This design was run with a modified .lib file in place of the original IHP SG13G2 PDK's. Gate delays, capacitances and power were changed (see the excerpt below), so these are not the results of the original IHP SG13G2. The PDK's .lef, .gds and wire RC files are unchanged.

File: config.mk
export PLATFORM = ihp-sg13g2
export DESIGN_NAME = zle_xcb_arb2
export DESIGN_NICKNAME = d
export VERILOG_FILES = /design/src/rtl/zle_xcb_arb2_pkg.sv /design/src/rtl/zle_xcb_arb2_frame_cnt.sv /design/src/rtl/zle_xcb_arb2.sv
export SDC_FILE = /design/constraint.sdc
export NUM_CORES = 1
export LEC_CHECK = 0
export ABC_AREA = 1
export BUFFER_PORTS_ARGS = -buffer_cell sg13g2_buf_2
export CELL_PAD_IN_SITES_DETAIL_PLACEMENT = 2
export CELL_PAD_IN_SITES_GLOBAL_PLACEMENT = 2
export CORE_MARGIN = 20
export CORE_UTILIZATION = 31
export DETAILED_ROUTE_END_ITERATION = 10
export GPL_ROUTABILITY_DRIVEN = 0
export GPL_TIMING_DRIVEN = 0
export LIB_FILES = /design/modified/sg13g2_stdcell_typ_1p20V_25C.lib
export PLACE_DENSITY_LB_ADDON = 0.1
export SLEW_MARGIN = 20
export SYNTH_ARGS = -nofsm -noshare
export SYNTH_HDL_FRONTEND = slang
export SYNTH_SLANG_ARGS = --single-unit
File: constraint.sdc
create_clock -name clock -period 3.4 [get_ports clock]
set_clock_uncertainty 0.15 [all_clocks]
set_input_delay 0.68 -clock clock [delete_from_list [all_inputs] [get_ports clock]]
set_output_delay 0.68 -clock clock [all_outputs]
set_load 0.01 [all_outputs]
File: src/rtl/zle_xcb_arb2_pkg.sv
// Shared types and constants for the two-channel frame arbiter in front of the zle_xcB encoder.
package zle_xcb_arb2_pkg;

    localparam int DW_DEF    = 7;
    localparam int FRAME_DEF = 16;
    localparam int CW_DEF    = 8;

    typedef enum logic [1:0] {
        ST_IDLE  = 2'd0,
        ST_GNT_A = 2'd1,
        ST_GNT_B = 2'd2
    } state_t;

    typedef enum logic {
        CH_A = 1'b0,
        CH_B = 1'b1
    } chan_t;

    localparam logic [1:0] GRANT_IDLE = 2'b00;
    localparam logic [1:0] GRANT_A    = 2'b01;
    localparam logic [1:0] GRANT_B    = 2'b10;

endpackage

File: src/rtl/zle_xcb_arb2_frame_cnt.sv
// Counts transfers inside the current frame (0..FRAME-1) and flags the first and last slot.
module zle_xcb_arb2_frame_cnt #(
    parameter int CW    = 8,
    parameter int FRAME = 16
) (
    input  logic clock,
    input  logic reset,
    input  logic i_inc,
    input  logic i_clr,
    output logic o_at_first,
    output logic o_at_last
);

    logic [CW-1:0] r_cnt;

    always_ff @(posedge clock) begin
        if (reset) begin
            r_cnt <= '0;
        end else if (i_clr) begin
            r_cnt <= '0;
        end else if (i_inc) begin
            r_cnt <= r_cnt + CW'(1);
        end
    end

    assign o_at_first = (r_cnt == '0);
    assign o_at_last  = (r_cnt == CW'(FRAME - 1));

endmodule

File: src/rtl/zle_xcb_arb2.sv
// Frame-granular arbiter: hands the shared encoder input to channel A or B for whole frames.
module zle_xcb_arb2
    import zle_xcb_arb2_pkg::*;
#(
    parameter int DW    = DW_DEF,
    parameter int FRAME = FRAME_DEF,
    parameter int CW    = CW_DEF
) (
    input  logic          clock,
    input  logic          reset,
    input  logic [DW-1:0] a_d,
    input  logic          a_v,
    output logic          a_b,
    input  logic [DW-1:0] b_d,
    input  logic          b_v,
    output logic          b_b,
    output logic [DW-1:0] z_d,
    output logic          z_v,
    input  logic          z_b,
    output logic [1:0]    grant,
    output logic          frame_done,
    output logic          frm_err
);

    state_t r_state;
    state_t w_next;
    chan_t  r_last;
    logic   r_frame_done;
    logic   r_frm_err;
    logic   w_xfer;
    logic   w_at_first;
    logic   w_at_last;
    logic   w_frame_end;

    assign w_xfer      = z_v & ~z_b;
    assign w_frame_end = w_xfer & w_at_last;

    zle_xcb_arb2_frame_cnt #(
        .CW    (CW),
        .FRAME (FRAME)
    ) u_frame_cnt (
        .clock      (clock),
        .reset      (reset),
        .i_inc      (w_xfer & ~w_at_last),
        .i_clr      (w_frame_end),
        .o_at_first (w_at_first),
        .o_at_last  (w_at_last)
    );

    always_comb begin
        z_d = '0;
        z_v = 1'b0;
        a_b = 1'b1;
        b_b = 1'b1;
        unique case (r_state)
            ST_GNT_A: begin
                z_d = a_d;
                z_v = a_v;
                a_b = z_b;
            end
            ST_GNT_B: begin
                z_d = b_d;
                z_v = b_v;
                b_b = z_b;
            end
            default: ;
        endcase
    end

    always_comb begin
        grant = GRANT_IDLE;
        unique case (r_state)
            ST_GNT_A: grant = GRANT_A;
            ST_GNT_B: grant = GRANT_B;
            default:  grant = GRANT_IDLE;
        endcase
    end

    // A switch is only allowed before a frame's first token or right at its end.
    always_comb begin
        w_next = r_state;
        unique case (r_state)
            ST_IDLE: begin
                if (a_v && b_v) begin
                    w_next = (r_last == CH_B) ? ST_GNT_A : ST_GNT_B;
                end else if (a_v) begin
                    w_next = ST_GNT_A;
                end else if (b_v) begin
                    w_next = ST_GNT_B;
                end
            end
            ST_GNT_A: begin
                if (w_frame_end) begin
                    if (b_v) begin
                        w_next = ST_GNT_B;
                    end
                end else if (w_at_first && !a_v && b_v) begin
                    w_next = ST_GNT_B;
                end
            end
            ST_GNT_B: begin
                if (w_frame_end) begin
                    if (a_v) begin
                        w_next = ST_GNT_A;
                    end
                end else if (w_at_first && !b_v && a_v) begin
                    w_next = ST_GNT_A;
                end
            end
            default: w_next = ST_IDLE;
        endcase
    end

    always_ff @(posedge clock) begin
        if (reset) begin
            r_state      <= ST_IDLE;
            r_last       <= CH_B;
            r_frame_done <= 1'b0;
            r_frm_err    <= 1'b0;
        end else begin
            r_state      <= w_next;
            r_frame_done <= w_frame_end;
            if (w_frame_end) begin
                r_last <= (r_state == ST_GNT_B) ? CH_B : CH_A;
                if (z_d == '0) begin
                    r_frm_err <= 1'b1;
                end
            end
        end
    end

    assign frame_done = r_frame_done;
    assign frm_err    = r_frm_err;

endmodule

File: ihp-sg13g2_excerpts/config.mk
# Excerpt of ihp-sg13g2/config.mk
# A value set with ?= is a default, which the design's own settings replace.
export DONT_USE_CELLS += \
sg13g2_lgcp_1 \
sg13g2_sighold \
sg13g2_slgcp_1 \
sg13g2_dfrbp_2
export IO_PLACER_V ?= Metal2
export IO_PLACER_H ?= Metal3
export CORE_MARGIN ?= 17.5
export PLACE_DENSITY ?= 0.65
export MIN_ROUTING_LAYER    ?= Metal2
export MAX_ROUTING_LAYER    ?= Metal5
File: ihp-sg13g2_excerpts/tech.lef
# Excerpt of ihp-sg13g2/lef/sg13g2_tech.lef
LAYER Metal2
  TYPE ROUTING ;
  DIRECTION VERTICAL ;
  PITCH 0.48 ;
  WIDTH 0.20 ;
END Metal2
LAYER Metal3
  TYPE ROUTING ;
  DIRECTION HORIZONTAL ;
  PITCH 0.42 ;
  WIDTH 0.20 ;
END Metal3
LAYER Metal4
  TYPE ROUTING ;
  DIRECTION VERTICAL ;
  PITCH 0.48 ;
  WIDTH 0.20 ;
END Metal4
LAYER Metal5
  TYPE ROUTING ;
  DIRECTION HORIZONTAL ;
  PITCH 0.42 ;
  WIDTH 0.20 ;
END Metal5
# Excerpt of ihp-sg13g2/lef/sg13g2_stdcell.lef
SITE CoreSite
  CLASS CORE ;
  SIZE 0.48 BY 3.78 ;
END CoreSite
File: ihp-sg13g2_excerpts/setRC.tcl
# Excerpt of ihp-sg13g2/setRC.tcl
# kohm/um and pF/um, for estimates until the routed wires are extracted.
set_layer_rc -layer Metal2 -resistance 2.53519E-03 -capacitance 1.69121E-04
set_layer_rc -layer Metal3 -resistance 1.54329E-03 -capacitance 1.82832E-04
set_layer_rc -layer Metal4 -resistance 6.31424E-04 -capacitance 1.66454E-04
set_layer_rc -layer Metal5 -resistance 6.84051E-04 -capacitance 8.57431E-05
set_wire_rc -signal -resistance 2.07259E-03 -capacitance 1.73072E-04
set_wire_rc -clock -resistance 2.48603E-03 -capacitance 1.44812E-04
File: ihp-sg13g2_excerpts/modified/cells.lib
/* modified .lib (not the original values) */
/* Excerpt of the modified library that the flow read. It holds, for a selection of cell families,
   the type with the most total area after synthesis of run 1. It also covers part of the worst
   setup path after synthesis of run 1. Delay tables are given for some arcs of that path, cut to
   the rows and columns near its slews and loads. The other tables are samples, cut to their first
   index points. Other cells, attributes and tables are omitted. */
/* /design/modified/sg13g2_stdcell_typ_1p20V_25C.lib (modified) */
library (sg13g2_stdcell_typ_1p20V_25C) {
  delay_model : table_lookup;
  capacitive_load_unit (1,pf);
  leakage_power_unit : "1pW";
  time_unit : "1ns";
  voltage_unit : "1V";
  nom_voltage : 1.2;
  power_lut_template (POWER_7x7ds1) {
    variable_1 : input_transition_time;
    variable_2 : total_output_net_capacitance;
  }
  lu_table_template (TIMING_DELAY_7x7ds1) {
    variable_1 : input_net_transition;
    variable_2 : total_output_net_capacitance;
  }
  power_lut_template (passive_POWER_7x1ds1) {
    variable_1 : input_transition_time;
  }
  cell (sg13g2_dfrbpq_1) {
    area : 48.9888;
    cell_leakage_power : 1092.5;
    pin (Q) {
      direction : "output";
      function : "IQ";
      timing () {
        related_pin : "CLK";
        timing_sense : non_unate;
        timing_type : rising_edge;
        cell_rise (TIMING_DELAY_7x7ds1) {
          index_1 ("0.0186, 0.0966");
          index_2 ("0.001, 0.0234, 0.039");
          values ( \
            "0.154749, 0.21934, 0.262223", \
            "0.191944, 0.257105, 0.300103" \
          );
        }
      }
    }
    pin (CLK) {
      direction : "input";
      capacitance : 0.00365598;
      rise_capacitance : 0.00391954;
      fall_capacitance : 0.00334848;
      internal_power () {
        rise_power (passive_POWER_7x1ds1) {
          index_1 ("0.0186, 0.0966, 0.174");
          values ( \
            "0.0118201, 0.0114067, 0.011435" \
          );
        }
      }
    }
    pin (D) {
      direction : "input";
      capacitance : 0.0018739;
      rise_capacitance : 0.00186058;
      fall_capacitance : 0.00188723;
    }
    pin (RESET_B) {
      direction : "input";
      capacitance : 0.00671439;
      rise_capacitance : 0.0067275;
      fall_capacitance : 0.00670346;
    }
    ff (IQ,IQN) {
      clear : "RESET_B'";
      clocked_on : "CLK";
      next_state : "D";
    }
  }
  cell (sg13g2_inv_1) {
    area : 5.4432;
    cell_leakage_power : 73.0837;
    pin (Y) {
      direction : "output";
      function : "!(A)";
      timing () {
        related_pin : "A";
        timing_sense : negative_unate;
        timing_type : combinational;
        cell_rise (TIMING_DELAY_7x7ds1) {
          index_1 ("0.0186, 0.0966");
          index_2 ("0.001, 0.0234");
          values ( \
            "0.0234438, 0.0967825", \
            "0.0454101, 0.145212" \
          );
        }
      }
      internal_power () {
        related_pin : "A";
        rise_power (POWER_7x7ds1) {
          index_1 ("0.0186, 0.0966");
          index_2 ("0.001, 0.0234, 0.039");
          values ( \
            "0.000956573, 0.00123009, 0.00122633", \
            "0.00095629, 0.00107784, 0.00112613" \
          );
        }
      }
    }
    pin (A) {
      direction : "input";
      capacitance : 0.00424383;
      rise_capacitance : 0.00432042;
      fall_capacitance : 0.00416725;
    }
  }
  cell (sg13g2_nand2_1) {
    area : 7.2576;
    cell_leakage_power : 146.242;
    pin (Y) {
      direction : "output";
      function : "!(A*B)";
      internal_power () {
        related_pin : "B";
        rise_power (POWER_7x7ds1) {
          index_1 ("0.0186, 0.0966");
          index_2 ("0.001, 0.0234");
          values ( \
            "0.00118925, 0.0012792", \
            "0.00109625, 0.00119621" \
          );
        }
      }
    }
    pin (A) {
      direction : "input";
      capacitance : 0.00308795;
      rise_capacitance : 0.00313257;
      fall_capacitance : 0.00304332;
    }
    pin (B) {
      direction : "input";
      capacitance : 0.00318659;
      rise_capacitance : 0.00331275;
      fall_capacitance : 0.00306041;
    }
  }
  cell (sg13g2_nand2_2) {
    area : 10.8864;
    pin (Y) {
      direction : "output";
      function : "!(A*B)";
      timing () {
        related_pin : "B";
        timing_sense : negative_unate;
        timing_type : combinational;
        cell_rise (TIMING_DELAY_7x7ds1) {
          index_1 ("0.0186, 0.0966, 0.174");
          index_2 ("0.001, 0.0468");
          values ( \
            "0.0241204, 0.0885182", \
            "0.0477972, 0.130834", \
            "0.0599754, 0.164685" \
          );
        }
      }
    }
    pin (A) {
      direction : "input";
      capacitance : 0.00598303;
      rise_capacitance : 0.00608212;
      fall_capacitance : 0.00588396;
    }
    pin (B) {
      direction : "input";
      capacitance : 0.00611305;
      rise_capacitance : 0.00636897;
      fall_capacitance : 0.00585713;
    }
  }
  cell (sg13g2_nand2b_1) {
    area : 9.072;
    pin (Y) {
      direction : "output";
      function : "!(!A_N*B)";
      timing () {
        related_pin : "B";
        timing_sense : negative_unate;
        timing_type : combinational;
        cell_rise (TIMING_DELAY_7x7ds1) {
          index_1 ("0.0966, 0.174, 0.3294");
          index_2 ("0.001, 0.0234, 0.039");
          values ( \
            "0.0512924, 0.131151, 0.174764", \
            "0.0648497, 0.165109, 0.213589", \
            "0.0829637, 0.218342, 0.278822" \
          );
        }
      }
    }
    pin (A_N) {
      direction : "input";
      capacitance : 0.00239913;
      rise_capacitance : 0.00243115;
      fall_capacitance : 0.00236712;
    }
    pin (B) {
      direction : "input";
      capacitance : 0.00323715;
      rise_capacitance : 0.00336377;
      fall_capacitance : 0.00311053;
    }
  }
  cell (sg13g2_nor2_1) {
    area : 7.2576;
    cell_leakage_power : 94.5328;
    pin (Y) {
      direction : "output";
      function : "!(A+B)";
    }
    pin (A) {
      direction : "input";
      capacitance : 0.00294946;
      rise_capacitance : 0.00292181;
      fall_capacitance : 0.0029771;
    }
    pin (B) {
      direction : "input";
      capacitance : 0.00283149;
      rise_capacitance : 0.00290299;
      fall_capacitance : 0.00275998;
    }
  }
  cell (sg13g2_nor2_2) {
    area : 10.8864;
    pin (Y) {
      direction : "output";
      function : "!(A+B)";
      timing () {
        related_pin : "A";
        timing_sense : negative_unate;
        timing_type : combinational;
        cell_rise (TIMING_DELAY_7x7ds1) {
          index_1 ("0.0186, 0.0966");
          index_2 ("0.001, 0.0234, 0.039, 0.0648");
          values ( \
            "0.0594858, 0.160367, 0.228856, 0.341624", \
            "0.0947194, 0.206716, 0.276407, 0.389814" \
          );
        }
      }
    }
    pin (A) {
      direction : "input";
      capacitance : 0.00562922;
      rise_capacitance : 0.00558487;
      fall_capacitance : 0.00567357;
    }
    pin (B) {
      direction : "input";
      capacitance : 0.00543619;
      rise_capacitance : 0.00557859;
      fall_capacitance : 0.00529378;
    }
  }
  cell (sg13g2_o21ai_1) {
    area : 9.072;
    cell_leakage_power : 212.755;
    pin (Y) {
      direction : "output";
      function : "!((A1+A2)*B1)";
      timing () {
        related_pin : "A1";
        timing_sense : negative_unate;
        timing_type : combinational;
        cell_rise (TIMING_DELAY_7x7ds1) {
          index_1 ("0.0186, 0.0966");
          index_2 ("0.001, 0.0234, 0.039");
          values ( \
            "0.0601573, 0.201264, 0.297886", \
            "0.0858135, 0.230429, 0.327305" \
          );
        }
      }
    }
    pin (A1) {
      direction : "input";
      capacitance : 0.003911;
      rise_capacitance : 0.00401845;
      fall_capacitance : 0.00380355;
    }
    pin (A2) {
      direction : "input";
      capacitance : 0.0038751;
      rise_capacitance : 0.00409195;
      fall_capacitance : 0.00365825;
    }
    pin (B1) {
      direction : "input";
      capacitance : 0.00372317;
      rise_capacitance : 0.00382756;
      fall_capacitance : 0.00361878;
    }
  }
  cell (sg13g2_tiehi) {
    area : 7.2576;
    cell_leakage_power : 99.8737;
    pin (L_HI) {
      direction : "output";
      function : "1";
    }
  }
  cell (sg13g2_xnor2_1) {
    area : 14.5152;
    cell_leakage_power : 299.941;
    pin (Y) {
      direction : "output";
      function : "!(A^B)";
      timing () {
        related_pin : "A";
        timing_sense : non_unate;
        timing_type : combinational;
        cell_rise (TIMING_DELAY_7x7ds1) {
          index_1 ("0.0186, 0.0966, 0.174");
          index_2 ("0.001, 0.0234, 0.039");
          values ( \
            "0.0582038, 0.199464, 0.295691", \
            "0.0876734, 0.233884, 0.330501", \
            "0.105981, 0.263613, 0.361064" \
          );
        }
      }
    }
    pin (A) {
      direction : "input";
      capacitance : 0.00556557;
      rise_capacitance : 0.00559843;
      fall_capacitance : 0.00553271;
    }
    pin (B) {
      direction : "input";
      capacitance : 0.00503743;
      rise_capacitance : 0.00505851;
      fall_capacitance : 0.00501634;
    }
  }
}
Results with the modified .lib:
# Word-level counts from Yosys, hierarchy flattened
# Index checks and enable logic that the tools add are counted.
# word_totals
memories,0
reg_bits,13
latchBits,0
ramBits,0
rom_bits,0
output_inout_bits,14
# op_classes
reduce_logical,13
n_eq_ne,6
shifts,0
mux,16
mul,0
bitwise,5
order_cmp,0
n_div,0
addsub,1
# ops
cell,n
$mux W2,9
$pmux W7 S2,1
$ne A3 B3 Y1 const B,3
$add A8 B1 Y8 const B,1
$eq A8 B4 Y1 const B,1
$logic_not A8 Y1,1
$logic_not A7 Y1,1
$pmux W2 S3,1
$logic_and A1 B1 Y1,5
$pmux W2 S2,1
$and A1 B1 Y1,3
$mux W1,3
$reduce_and A3 Y1,1
$eq A2 B1 Y1 const B,1
$eq A2 B2 Y1 const B,1
$logic_not A1 Y1,2
$logic_not A2 Y1,1
$not A1 Y1,2
$pmux W1 S2,1
$reduce_and A2 Y1,1
$reduce_or A2 Y1,1

# Logic depth before layout (Yosys ltp)
# Gate-level depths: netlist of run 1.
# depth
depth_word,6
ltp_mapped,11
mapped_depth_nobuf,11

# Cells and area by module
# A second synthesis of run 1 with hierarchy kept.
# hier_totals
cells_unflattened,143
area_unflattened_um2,1667.4
# modules_own_cells
mod,area_each_um2,instances,cells_per_inst
zle_xcb_arb2,865.5,1,82
zle_xcb_arb2_frame_cnt,802.0,1,61

# Worst setup path before layout of run 1
# OpenSTA, ideal clock, no wires.
# synth_path
path_type,input port to flip-flop
startpoint,input port b_v
endpoint,register u_frame_cnt.r_cnt[3]
cell_stages,8
required_time_ns,3.132
path_slack_ns,1.688
path_buffers,0
arrival_ns,1.444
path_cell_list,nand3_1 > nand2_2 > nand2_2 > nor2_2 > nand3_1 > nand2b_1 > nand3_1 > inv_1
# synth_between
elab_chain_cells,4
elab_cells_between_ends,5
cone_classes,mux (1); bitwise (3); reduce/logical (1)
# synth_lines
element,line_no,text
"start, declared",zle_xcb_arb2.sv:15,"input logic b_v,"
$pmux W1 S2 *,zle_xcb_arb2.sv:55,unique case (r_state)
net z_v,zle_xcb_arb2.sv:18,"output logic z_v,"
$and A1 B1 Y1 *,zle_xcb_arb2.sv:35,assign w_xfer = z_v & ~z_b;
$and A1 B1 Y1,zle_xcb_arb2.sv:36,assign w_frame_end = w_xfer & w_at_last;
$reduce_or A2 Y1 (no line),-,
"end signal, assigned",zle_xcb_arb2_frame_cnt.sv:22,r_cnt <= r_cnt + CW'(1);
"end, declared",zle_xcb_arb2_frame_cnt.sv:14,logic [CW-1:0] r_cnt;
# Mark *: on every way through the listed nets, which the timed path passes. The rest lies on a longest branch.
# A chain may end at the register's enable or synchronous reset.

# Worst setup path after layout of run 1
# layout_path
startpoint,register r_state[0]
endpoint,output port z_d[2]
# layout_between
elab_chain_cells,2
elab_cells_between_ends,3
cone_classes,eq/ne (2); mux (1)
# layout_lines
element,line_no,text
"start, declared",zle_xcb_arb2.sv:25,state_t r_state;
"start signal, assigned",zle_xcb_arb2.sv:121,r_state <= w_next;
$eq A2 B2 Y1 or $eq A2 B1 Y1 (tied branches),zle_xcb_arb2.sv:55,
$pmux W7 S2 *,zle_xcb_arb2.sv:55,
"end, declared",zle_xcb_arb2.sv:17,"output logic [DW-1:0] z_d,"
# Every way passes the cells marked *; elsewhere a longest branch is shown, timed or not.

# Use of the excerpt's cells after synthesis of run 1
# synth_cells_by_type
cell,n,total_area_um2
dfrbpq_1,13,636.9
nand2_1,38,275.8
inv_1,34,185.1
o21ai_1,15,136.1
nor2_1,10,72.6
nand2b_1,6,54.4
nand2_2,3,32.7
nor2_2,2,21.8
xnor2_1,1,14.5
tiehi,1,7.3
other types (6),23,219.5
total,146,1656.5

# Worst setup path after synthesis of run 1, arc by arc
# OpenSTA, ideal clock, no wires.
# synth_path_start
path_type,input port to flip-flop
port_arrival_ns,0.6800
# synth_path_arcs
cell,pins,edge_in_out,input_slew_ns,output_load_pF,arc_delay_ns
nand3_1,C->Y,rise->fall,0.0000,0.0089,0.0964
nand2_2,B->Y,fall->rise,0.0988,0.0161,0.0757
nand2_2,A->Y,rise->fall,0.0583,0.0148,0.0706
nor2_2,A->Y,fall->rise,0.0605,0.0312,0.2197
nand3_1,A->Y,rise->fall,0.2210,0.0062,0.1312
nand2b_1,B->Y,fall->rise,0.1051,0.0031,0.0606
nand3_1,A->Y,rise->fall,0.0438,0.0042,0.0705
inv_1,A->Y,fall->rise,0.0649,0.0019,0.0399
# synth_path_end
arrival_ns,1.4444
required_time_ns,3.1325
path_slack_ns,1.6880

Results with the modified .lib:
==> results.yml, run 1 <==
clock_tree:
  ctsResizeCount: 0
  htree_num_levels: 1
  ctsHoldBuffers: 0
  clock-root-buffer: "buf_4"
  clk_latency_ns: 0.19
  tritoncts: "done"
  clk_pin_slew_ns: 0.06
  cts_buffers: 3
  clock_sinks: 13
  post_cts.repair.setup_buffers: 0
  clk_path_buf_depth: 2
critical_path:
  critPathMaxStageDelay_ns: 0.27
  end_kind: "primary output"
  cp.required_ns: 2.57
  worstPathMaxFanout: 8
  timing.rr.end: "frm_err"
  cpMaxStageDelayCell: "dfrbpq_1"
  path_cells: "inv_4, nand2_1, inv_1, nand2_1, o21ai_1, buf_2"
  path_common_cell: "nand2_1"
  rrSetupSlack_ns: 1.84
  worstReg2RegStart: "r_state[0]"
  crit_start: "r_state[0]"
  cp.arrival_ns: 1.28
  crit_path_end: "z_d[2]"
  reg2regPathDepth: 10
  critical_path_class: "reg2out"
  start_kind: "register"
yosys:
  synth_cell_types: 16
  synth_top_area_cell: "dfrbpq_1"
  synthTopCellsByArea: "dfrbpq_1, nand2_1, inv_1"
  avgSynthCellArea_sq_um: 11.3
  synth_top_area_share: 0.384
  synth_cells: 146
  synth_area_sq_mm: 0.00166
  yosysSeqAreaShare: 0.384
  synth_seq_cells: 13
  yosys_warnings: 1
die:
  coreArea_sq_mm: 0.00493
  die_area_sq_mm: 0.0128
  initial_utilization: 0.336
  rows: 18
  die_x_um: 113
  ios: 33
  die_h_um: 113
  tap_cells: 0
power:
  p_leak_nw: 308
  powerDensity_mw_per_mm2: 238
  peakVddDrop_uv: 3970
timing:
  max_freq_mhz: 474
  hold_violations: 0
  slew_headroom: 0.906
  drv_fanout: 0
  rsz0062_at_grt: "false"
  min_period_ns: 2.11
  setup_viol: 0
  finalCritPeriodShare: 0.621
  setup_tns_ns: 0
  holdWs_ns: 0.165
  tightest_slew_ns: 0.235
  slew_viol_final: 0
finish:
  num_antenna_cells: 0
  fin_nets: 215
  layout_common_cells: "nand2_1, inv_1, buf_2"
  n_fill_cell: 368
  finalInstanceArea_sq_mm: 0.00210
  post-route-util: 0.426
  layout_commonest_cell: "nand2_1"
  drive_above_1_share: 0.221
  area_growth_pct: 26.7
global_routing:
  grt_pass1_wl_um: 6670
  grt-ovfl-total: 0
  grt_max_degree: 9
  grt_pass1_vias: 1101
  antenna_found_initial: 0
  grt_usage: 0.0467
routing:
  wl_per_cell_um: 21.4
  routed_wirelength_um: 4170
  first_pass_iters: 4
  drt_iter0_markers: 37
  via_per_inst: 5.07
  postRouteAntennaNets: 0
  routed-via-count: 989
  drcViolationCount: 0
placed_design:
  hpwl_um: 3590
  place.port_buffers: 32
  place_area_sq_mm: 0.00204
job:
  maxCapViolCount: 0
worst_hold_path:
  min_path_type: "reg2reg"
run_status:
  status: "finished clean"
-- registers in the layout, summed over array words and instances, names as in the netlist --
register	count
frame_done	1
u_frame_cnt.r_cnt	8
r_last	1
frm_err	1
r_state	2
-- metal layers --
metal   part of all wire  global-route usage  up-vias  wire length, um
Metal2              0.54               0.122      448             2260
Metal5                 0                   0        -                0
Metal1                 -                   -      537                -
Metal3              0.45              0.0718        4             1880
Metal4            0.0062                   0        0               26
-- layout make-up --
| class | count | area, sq um | share of cell area |
|---|---|---|---|
| Clock buffer | 4 | 58.1 | 0.0277 |
| Timing Repair Buffer | 33 | 298 | 0.142 |
| Multi-Input combinational cell | 96 | 809 | 0.385 |
| Tie cell | 13 | 94.3 | 0.0449 |
| Inverter | 36 | 203 | 0.0968 |
| Sequential cell | 13 | 637 | 0.303 |
-- critical path: cells and delay by family (launching register included) --
family                 cells  cell delay [ns]
AOI/OAI and AO/OA          1             0.07
buffers and inverters      3             0.46
DFF                        1             0.27
and+or+nand+nor            2             0.29
-- worst min-delay path by stage --
stage | from | cells past startpoint | to | slack, ns
6_report | frm_err | 2 | frm_err | 0.17
5_1_grt | frm_err | 2 | frm_err | 0.19
4_1_cts | frm_err | 2 | frm_err | 0.17
3_5_place_dp | frm_err | 2 | frm_err | 0.15
3_3_place_gp | frm_err | 2 | frm_err | 0.15
2_1_floorplan | r_last | 2 | r_last | 0.15
-- cell families (layout without fill, tap and decap cells) --
group | Yosys count | in the layout | share of synthesized area
compound gates | 15 | 15 | 0.0821
xor+xnor | 2 | 2 | 0.0175
buf+inv | 36 | 73 | 0.123
flops | 13 | 13 | 0.384
other cells | 1 | 13 | 0.00438
simple gates | 79 | 79 | 0.389
-- stage by stage --
stage               std cells  setup slack, ns  power [mW]
detailed placement        191             1.40       0.424
floorplan                 158             1.69       0.352
CTS                       195             1.28       0.507
global route              195             1.15       0.537
finish                    195             1.29       0.500
global placement          190             1.45       0.416
-- cell usage after synthesis, drive strengths merged --
cell,count
nor2,12
nand3,16
nand4,3
o21ai,15
nand2,41
xor2,1
nand2b,6
dfrbpq,13
tiehi,1
inv,36
nor2b,1
xnor2,1
-- power by group --
group / total, mW / switching [mW] / internal (mW)
Clock: 0.0811 / 0.0398 / 0.0411
Sequential: 0.251 / 0.0123 / 0.238
Combinational: 0.168 / 0.118 / 0.0506
Total: 0.500 / 0.170 / 0.330
(Power assumes the default switching activity.)
==> run 2: changes to the inputs <==
CORE_UTILIZATION = 26   (was 31)
clock period = 1.7 ns   (was 3.4 ns; I/O delays follow)
Results with the modified .lib:
==> results.yml, run 2 (synthesis gave the netlist of run 1 again) <==
die:
  ios: 33
  die_area_sq_mm: 0.0144
  tap_cells: 0
  rows: 20
  initial_utilization: 0.277
  die_h_um: 120
  coreArea_sq_mm: 0.00599
  die_x_um: 120
routing:
  postRouteAntennaNets: 0
  drcViolationCount: 0
  routed_wirelength_um: 4350
  routed-via-count: 957
  first_pass_iters: 3
  via_per_inst: 4.91
  wl_per_cell_um: 22.3
  drt_iter0_markers: 33
job:
  maxCapViolCount: 0
critical_path:
  start_kind: "register"
  critical_path_class: "reg2out"
  rrSetupSlack_ns: 0.18
  critPathMaxStageDelay_ns: 0.31
  cp.required_ns: 1.21
  cp_top_family: "flip-flops"
  worstPathBufferInverterCount: 2
  worstPathMaxFanout: 6
  cp.arrival_ns: 1.08
  end_kind: "primary output"
  worstReg2RegStart: "u_frame_cnt.r_cnt[5]"
  timing.rr.end: "u_frame_cnt.r_cnt[1]"
  cpMaxStageDelayCell: "dfrbpq_1"
  reg2regPathDepth: 8
  path_cells: "nand2_2, inv_2, nand2_1, o21ai_1, buf_2"
worst_hold_path:
  hp-start: "reset"
  min_to: "frm_err"
  min_path_type: "in2reg"
  hold_depth: 2
clock_tree:
  clk_latency_ns: 0.19
  post_cts.repair.setup_buffers: 0
  ctsHoldBuffers: 0
  clock-root-buffer: "buf_4"
  clk_pin_slew_ns: 0.06
  clock_sinks: 13
  cts_buffers: 3
  clk_path_buf_depth: 2
  tritoncts: "done"
  htree_num_levels: 1
finish:
  final-seq-area_sq_um: 637
  final_cells: 195
  layout_commonest_cell: "nand2_1"
  fin_nets: 215
  reg_top3: "u_frame_cnt.r_cnt: 8 flops, r_state: 2 flops"
  regMostFlops: "u_frame_cnt.r_cnt"
  largest_reg_flops: 8
  layout_common_cells: "nand2_1, buf_2, inv_1"
  multi_input_area_sq_um: 816
  area_growth_pct: 27.7
  drive_above_1_share: 0.246
  n_fill_cell: 463
  post-route-util: 0.353
  num_antenna_cells: 0
  finalInstanceArea_sq_mm: 0.00212
timing:
  slew_viol_final: 0
  drv_fanout: 0
  slew_headroom: 0.917
  hold_violations: 0
  holdWs_ns: 0.135
  min_period_ns: 1.57
  tightest_slew_ns: 0.207
  rsz0062_at_grt: "false"
  setup_tns_ns: 0
  finalCritPeriodShare: 0.925
  max_freq_mhz: 636
  setup_viol: 0
  worst_slack_ns: 0.128
global_routing:
  grt_max_degree: 9
  grt_pass1_wl_um: 6780
  antenna_found_initial: 0
  grt-ovfl-total: 0
  grt_pass1_vias: 1074
  grt_usage: 0.0437
placed_design:
  place.port_buffers: 32
  pre_cts_ws_ns: 0.0378
  place_area_sq_mm: 0.00204
  placed_cells: 191
  hpwl_um: 3640
power:
  total_power_mw: 1.01
  powerDensity_mw_per_mm2: 479
  peakVddDrop_uv: 3400
  p_leak_nw: 415
run_status:
  status: "finished clean"
[run 2: power by group]
group          total [mW]  switching (mW)  internal [mW]
registers           0.503          0.0267          0.476
clock network       0.168          0.0850         0.0823
logic               0.342           0.237          0.105
[run 2: layout make-up]
| type | instances | share of cell area |
|---|---|---|
| tie cells | 13 | 0.0446 |
| multi-input cells | 96 | 0.386 |
| flip-flops and latches | 13 | 0.301 |
| inverters | 36 | 0.0995 |
| clock buffers | 4 | 0.0274 |
| repair buffers | 33 | 0.142 |
[run 2: worst max-delay path by stage]
stage / from / endpoint / cells after the start
2_1_floorplan: b_v / u_frame_cnt.r_cnt[3] / 8
4_1_cts: r_state[0] / z_d[2] / 6
6_report: r_state[0] / z_d[3] / 5
3_3_place_gp: b_v / u_frame_cnt.r_cnt[2] / 9
5_1_grt: r_state[0] / z_d[1] / 5
3_5_place_dp: b_v / u_frame_cnt.r_cnt[3] / 10
[run 2: per-layer routing]
layer   part of all wire  up-vias  wire length [um]  track usage
Metal3              0.39        2              1680       0.0605
Metal1                 -      539                 -            -
Metal4            0.0030        0                13            0
Metal5                 0        -                 0            0
Metal2              0.61      416              2650        0.122
[run 2: repair_timing]
item,in CTS,in global routing
hold endpoints to repair,0,0
endpoints found under the setup margin,7,8
resized for setup,2,4
==> run 3: changes to the inputs <==
ABC_AREA = default   (was 1)
CORE_UTILIZATION = 28   (was 26)
HOLD_SLACK_MARGIN = 0.08   (was default)
Results with the modified .lib:
==> results.yml, run 3 <==
run_status:
  status: "finished with violations"
  violations: "negative setup slack"
critical_path:
  rrSetupSlack_ns: -0.01
  cp.arrival_ns: 1.23
  crit_start: "r_state[0]"
  end_kind: "primary output"
  start_kind: "register"
  reg2regPathDepth: 5
  timing.rr.end: "r_state[1]"
  worstPathMaxFanout: 8
  worstReg2RegStart: "u_frame_cnt.r_cnt[5]"
  critical_path_class: "reg2out"
  cp.required_ns: 1.21
  crit_path_end: "z_d[2]"
timing:
  rsz0062_at_grt: "true"
  worst_slack_ns: -0.0234
  finalCritPeriodShare: 1.01
  setup_tns_ns: -0.0381
  min_period_ns: 1.72
  slew_headroom: 0.890
  max_freq_mhz: 580
  hold_violations: 0
  slew_viol_final: 0
  tightest_slew_ns: 0.276
  drv_fanout: 0
  setup_viol: 2
clock_tree:
  htree_num_levels: 1
  cts_buffers: 3
  clk_pin_slew_ns: 0.06
  clk_latency_ns: 0.19
  clock-root-buffer: "buf_4"
  clk_path_buf_depth: 2
  tritoncts: "done"
  ctsHoldBuffers: 0
  clock_sinks: 13
finish:
  largest_reg_flops: 8
  num_antenna_cells: 0
  drive_above_1_share: 0.321
  finalInstanceArea_sq_mm: 0.00229
  reg_top3: "u_frame_cnt.r_cnt: 8 flops, r_state: 2 flops"
  area_growth_pct: 45.5
  layout_common_cells: "buf_2, buf_1, tiehi"
  post-route-util: 0.426
  layout_commonest_cell: "buf_2"
  regMostFlops: "u_frame_cnt.r_cnt"
  fin_nets: 204
die:
  die_x_um: 115
  die_h_um: 115
  die_area_sq_mm: 0.0132
  rows: 19
  coreArea_sq_mm: 0.00538
  ios: 33
  tap_cells: 0
  initial_utilization: 0.293
worst_hold_path:
  min_path_type: "reg2reg"
power:
  peakVddDrop_uv: 3920
  powerDensity_mw_per_mm2: 359
  p_leak_nw: 341
global_routing:
  grt_pass1_vias: 1022
  grt-ovfl-total: 0
  grt_pass1_wl_um: 6990
  grt_max_degree: 9
  antenna_found_initial: 0
  grt_usage: 0.0483
yosys:
  synth_seq_cells: 13
  synth_area_sq_mm: 0.00158
  synthTopCellsByArea: "dfrbpq_1, a22oi_1, nor2_1"
  synthFlopType: "dfrbpq_1"
  yosys_warnings: 1
  synth_common_cells: "dfrbpq_1, nor2_1, a22oi_1, inv_1"
  synth_top_area_cell: "dfrbpq_1"
  synth_cell_types: 32
  synth_top_area_share: 0.404
  synth_most_common_cell: "dfrbpq_1"
  synth_cells: 108
  yosysSeqAreaShare: 0.404
  avgSynthCellArea_sq_um: 14.6
routing:
  postRouteAntennaNets: 0
  via_per_inst: 5.36
  routed-via-count: 986
  drt_iter0_markers: 59
  wl_per_cell_um: 25.8
  routed_wirelength_um: 4750
  first_pass_iters: 3
  drcViolationCount: 0
placed_design:
  place_area_sq_mm: 0.00198
  place.port_buffers: 32
  hpwl_um: 3540
  pre_cts_ws_ns: -0.461
job:
  maxCapViolCount: 0
-- run 3: cell count changes after synthesis, moves of 10 or more --
cell and change:
nand2_1 -32, o21ai_1 -10, a22oi_1 +10, inv_1 -24, nand3_1 -10
-- run 3: metrics by stage --
| stage | total power, mW | std cells | hold slack (ns) |
|---|---|---|---|
| 2_1_floorplan | 0.550 | 120 | 0.196 |
| 3_3_place_gp | 0.616 | 152 | 0.187 |
| 3_5_place_dp | 0.625 | 155 | 0.201 |
| 4_1_cts | 0.814 | 175 | 0.218 |
| 5_1_grt | 0.859 | 184 | 0.256 |
| 6_report | 0.822 | 184 | 0.215 |
-- run 3: worst min-delay path by stage --
stage	startpoint	to	cells after the start
floorplan	frm_err	frm_err	2
global placement	frm_err	frm_err	2
detailed placement	frm_err	frm_err	2
CTS	frm_err	frm_err	2
global route	frm_err	frm_err	2
finish	frm_err	frm_err	2
-- run 3: metal layers --
metal / GRT usage / wire [um]
Metal3: 0.0668 / 1750
Metal5: 0 / 0
Metal4: 0 / 28
Metal2: 0.135 / 2970
-- run 3: timing repair --
item / CTS / global route
gates resized for setup: 13 / 5
endpoints found under the hold margin: 0 / 0
pin swaps: 12 / 12
setup endpoints to repair: 14 / 10
setup buffers: 16 / 9
-- run 3: cell families (layout without fill, tap and decap cells) --
group	count (synthesis)	count (layout)	share of synthesized area
AOI/OAI and AO/OA	22	22	0.154
xor gates and xnor gates	6	6	0.0552
buffers and inverters	14	78	0.0587
DFF	13	13	0.404
muxes	2	2	0.0230
other	1	13	0.00460
and+or+nand+nor	50	50	0.300
-- run 3: area by class of cell --
class | count | area (sq um)
plain buffers | 4 | 49.0
tie cells | 13 | 94.3
clock buffers | 4 | 58.1
inverters | 10 | 54.4
repair buffers | 60 | 530
fillers | 390 | 3080
flip-flops and latches | 13 | 642
multi-input cells | 80 | 865
-- run 3: worst max-delay path, cell delays in order, from the launching register on --
cell and delay, ns:
dfrbpq_1 0.20, buf_8 0.09, nor2b_2 0.17, buf_2 0.11, buf_4 0.12, a22oi_1 0.16, inv_1 0.09, buf_2 0.10
-- run 3: where the power goes --
| part | total [mW] | switching (mW) | internal, mW |
|---|---|---|---|
| Clock | 0.163 | 0.0802 | 0.0822 |
| Sequential | 0.459 | 0.00858 | 0.450 |
| Combinational | 0.201 | 0.114 | 0.0866 |
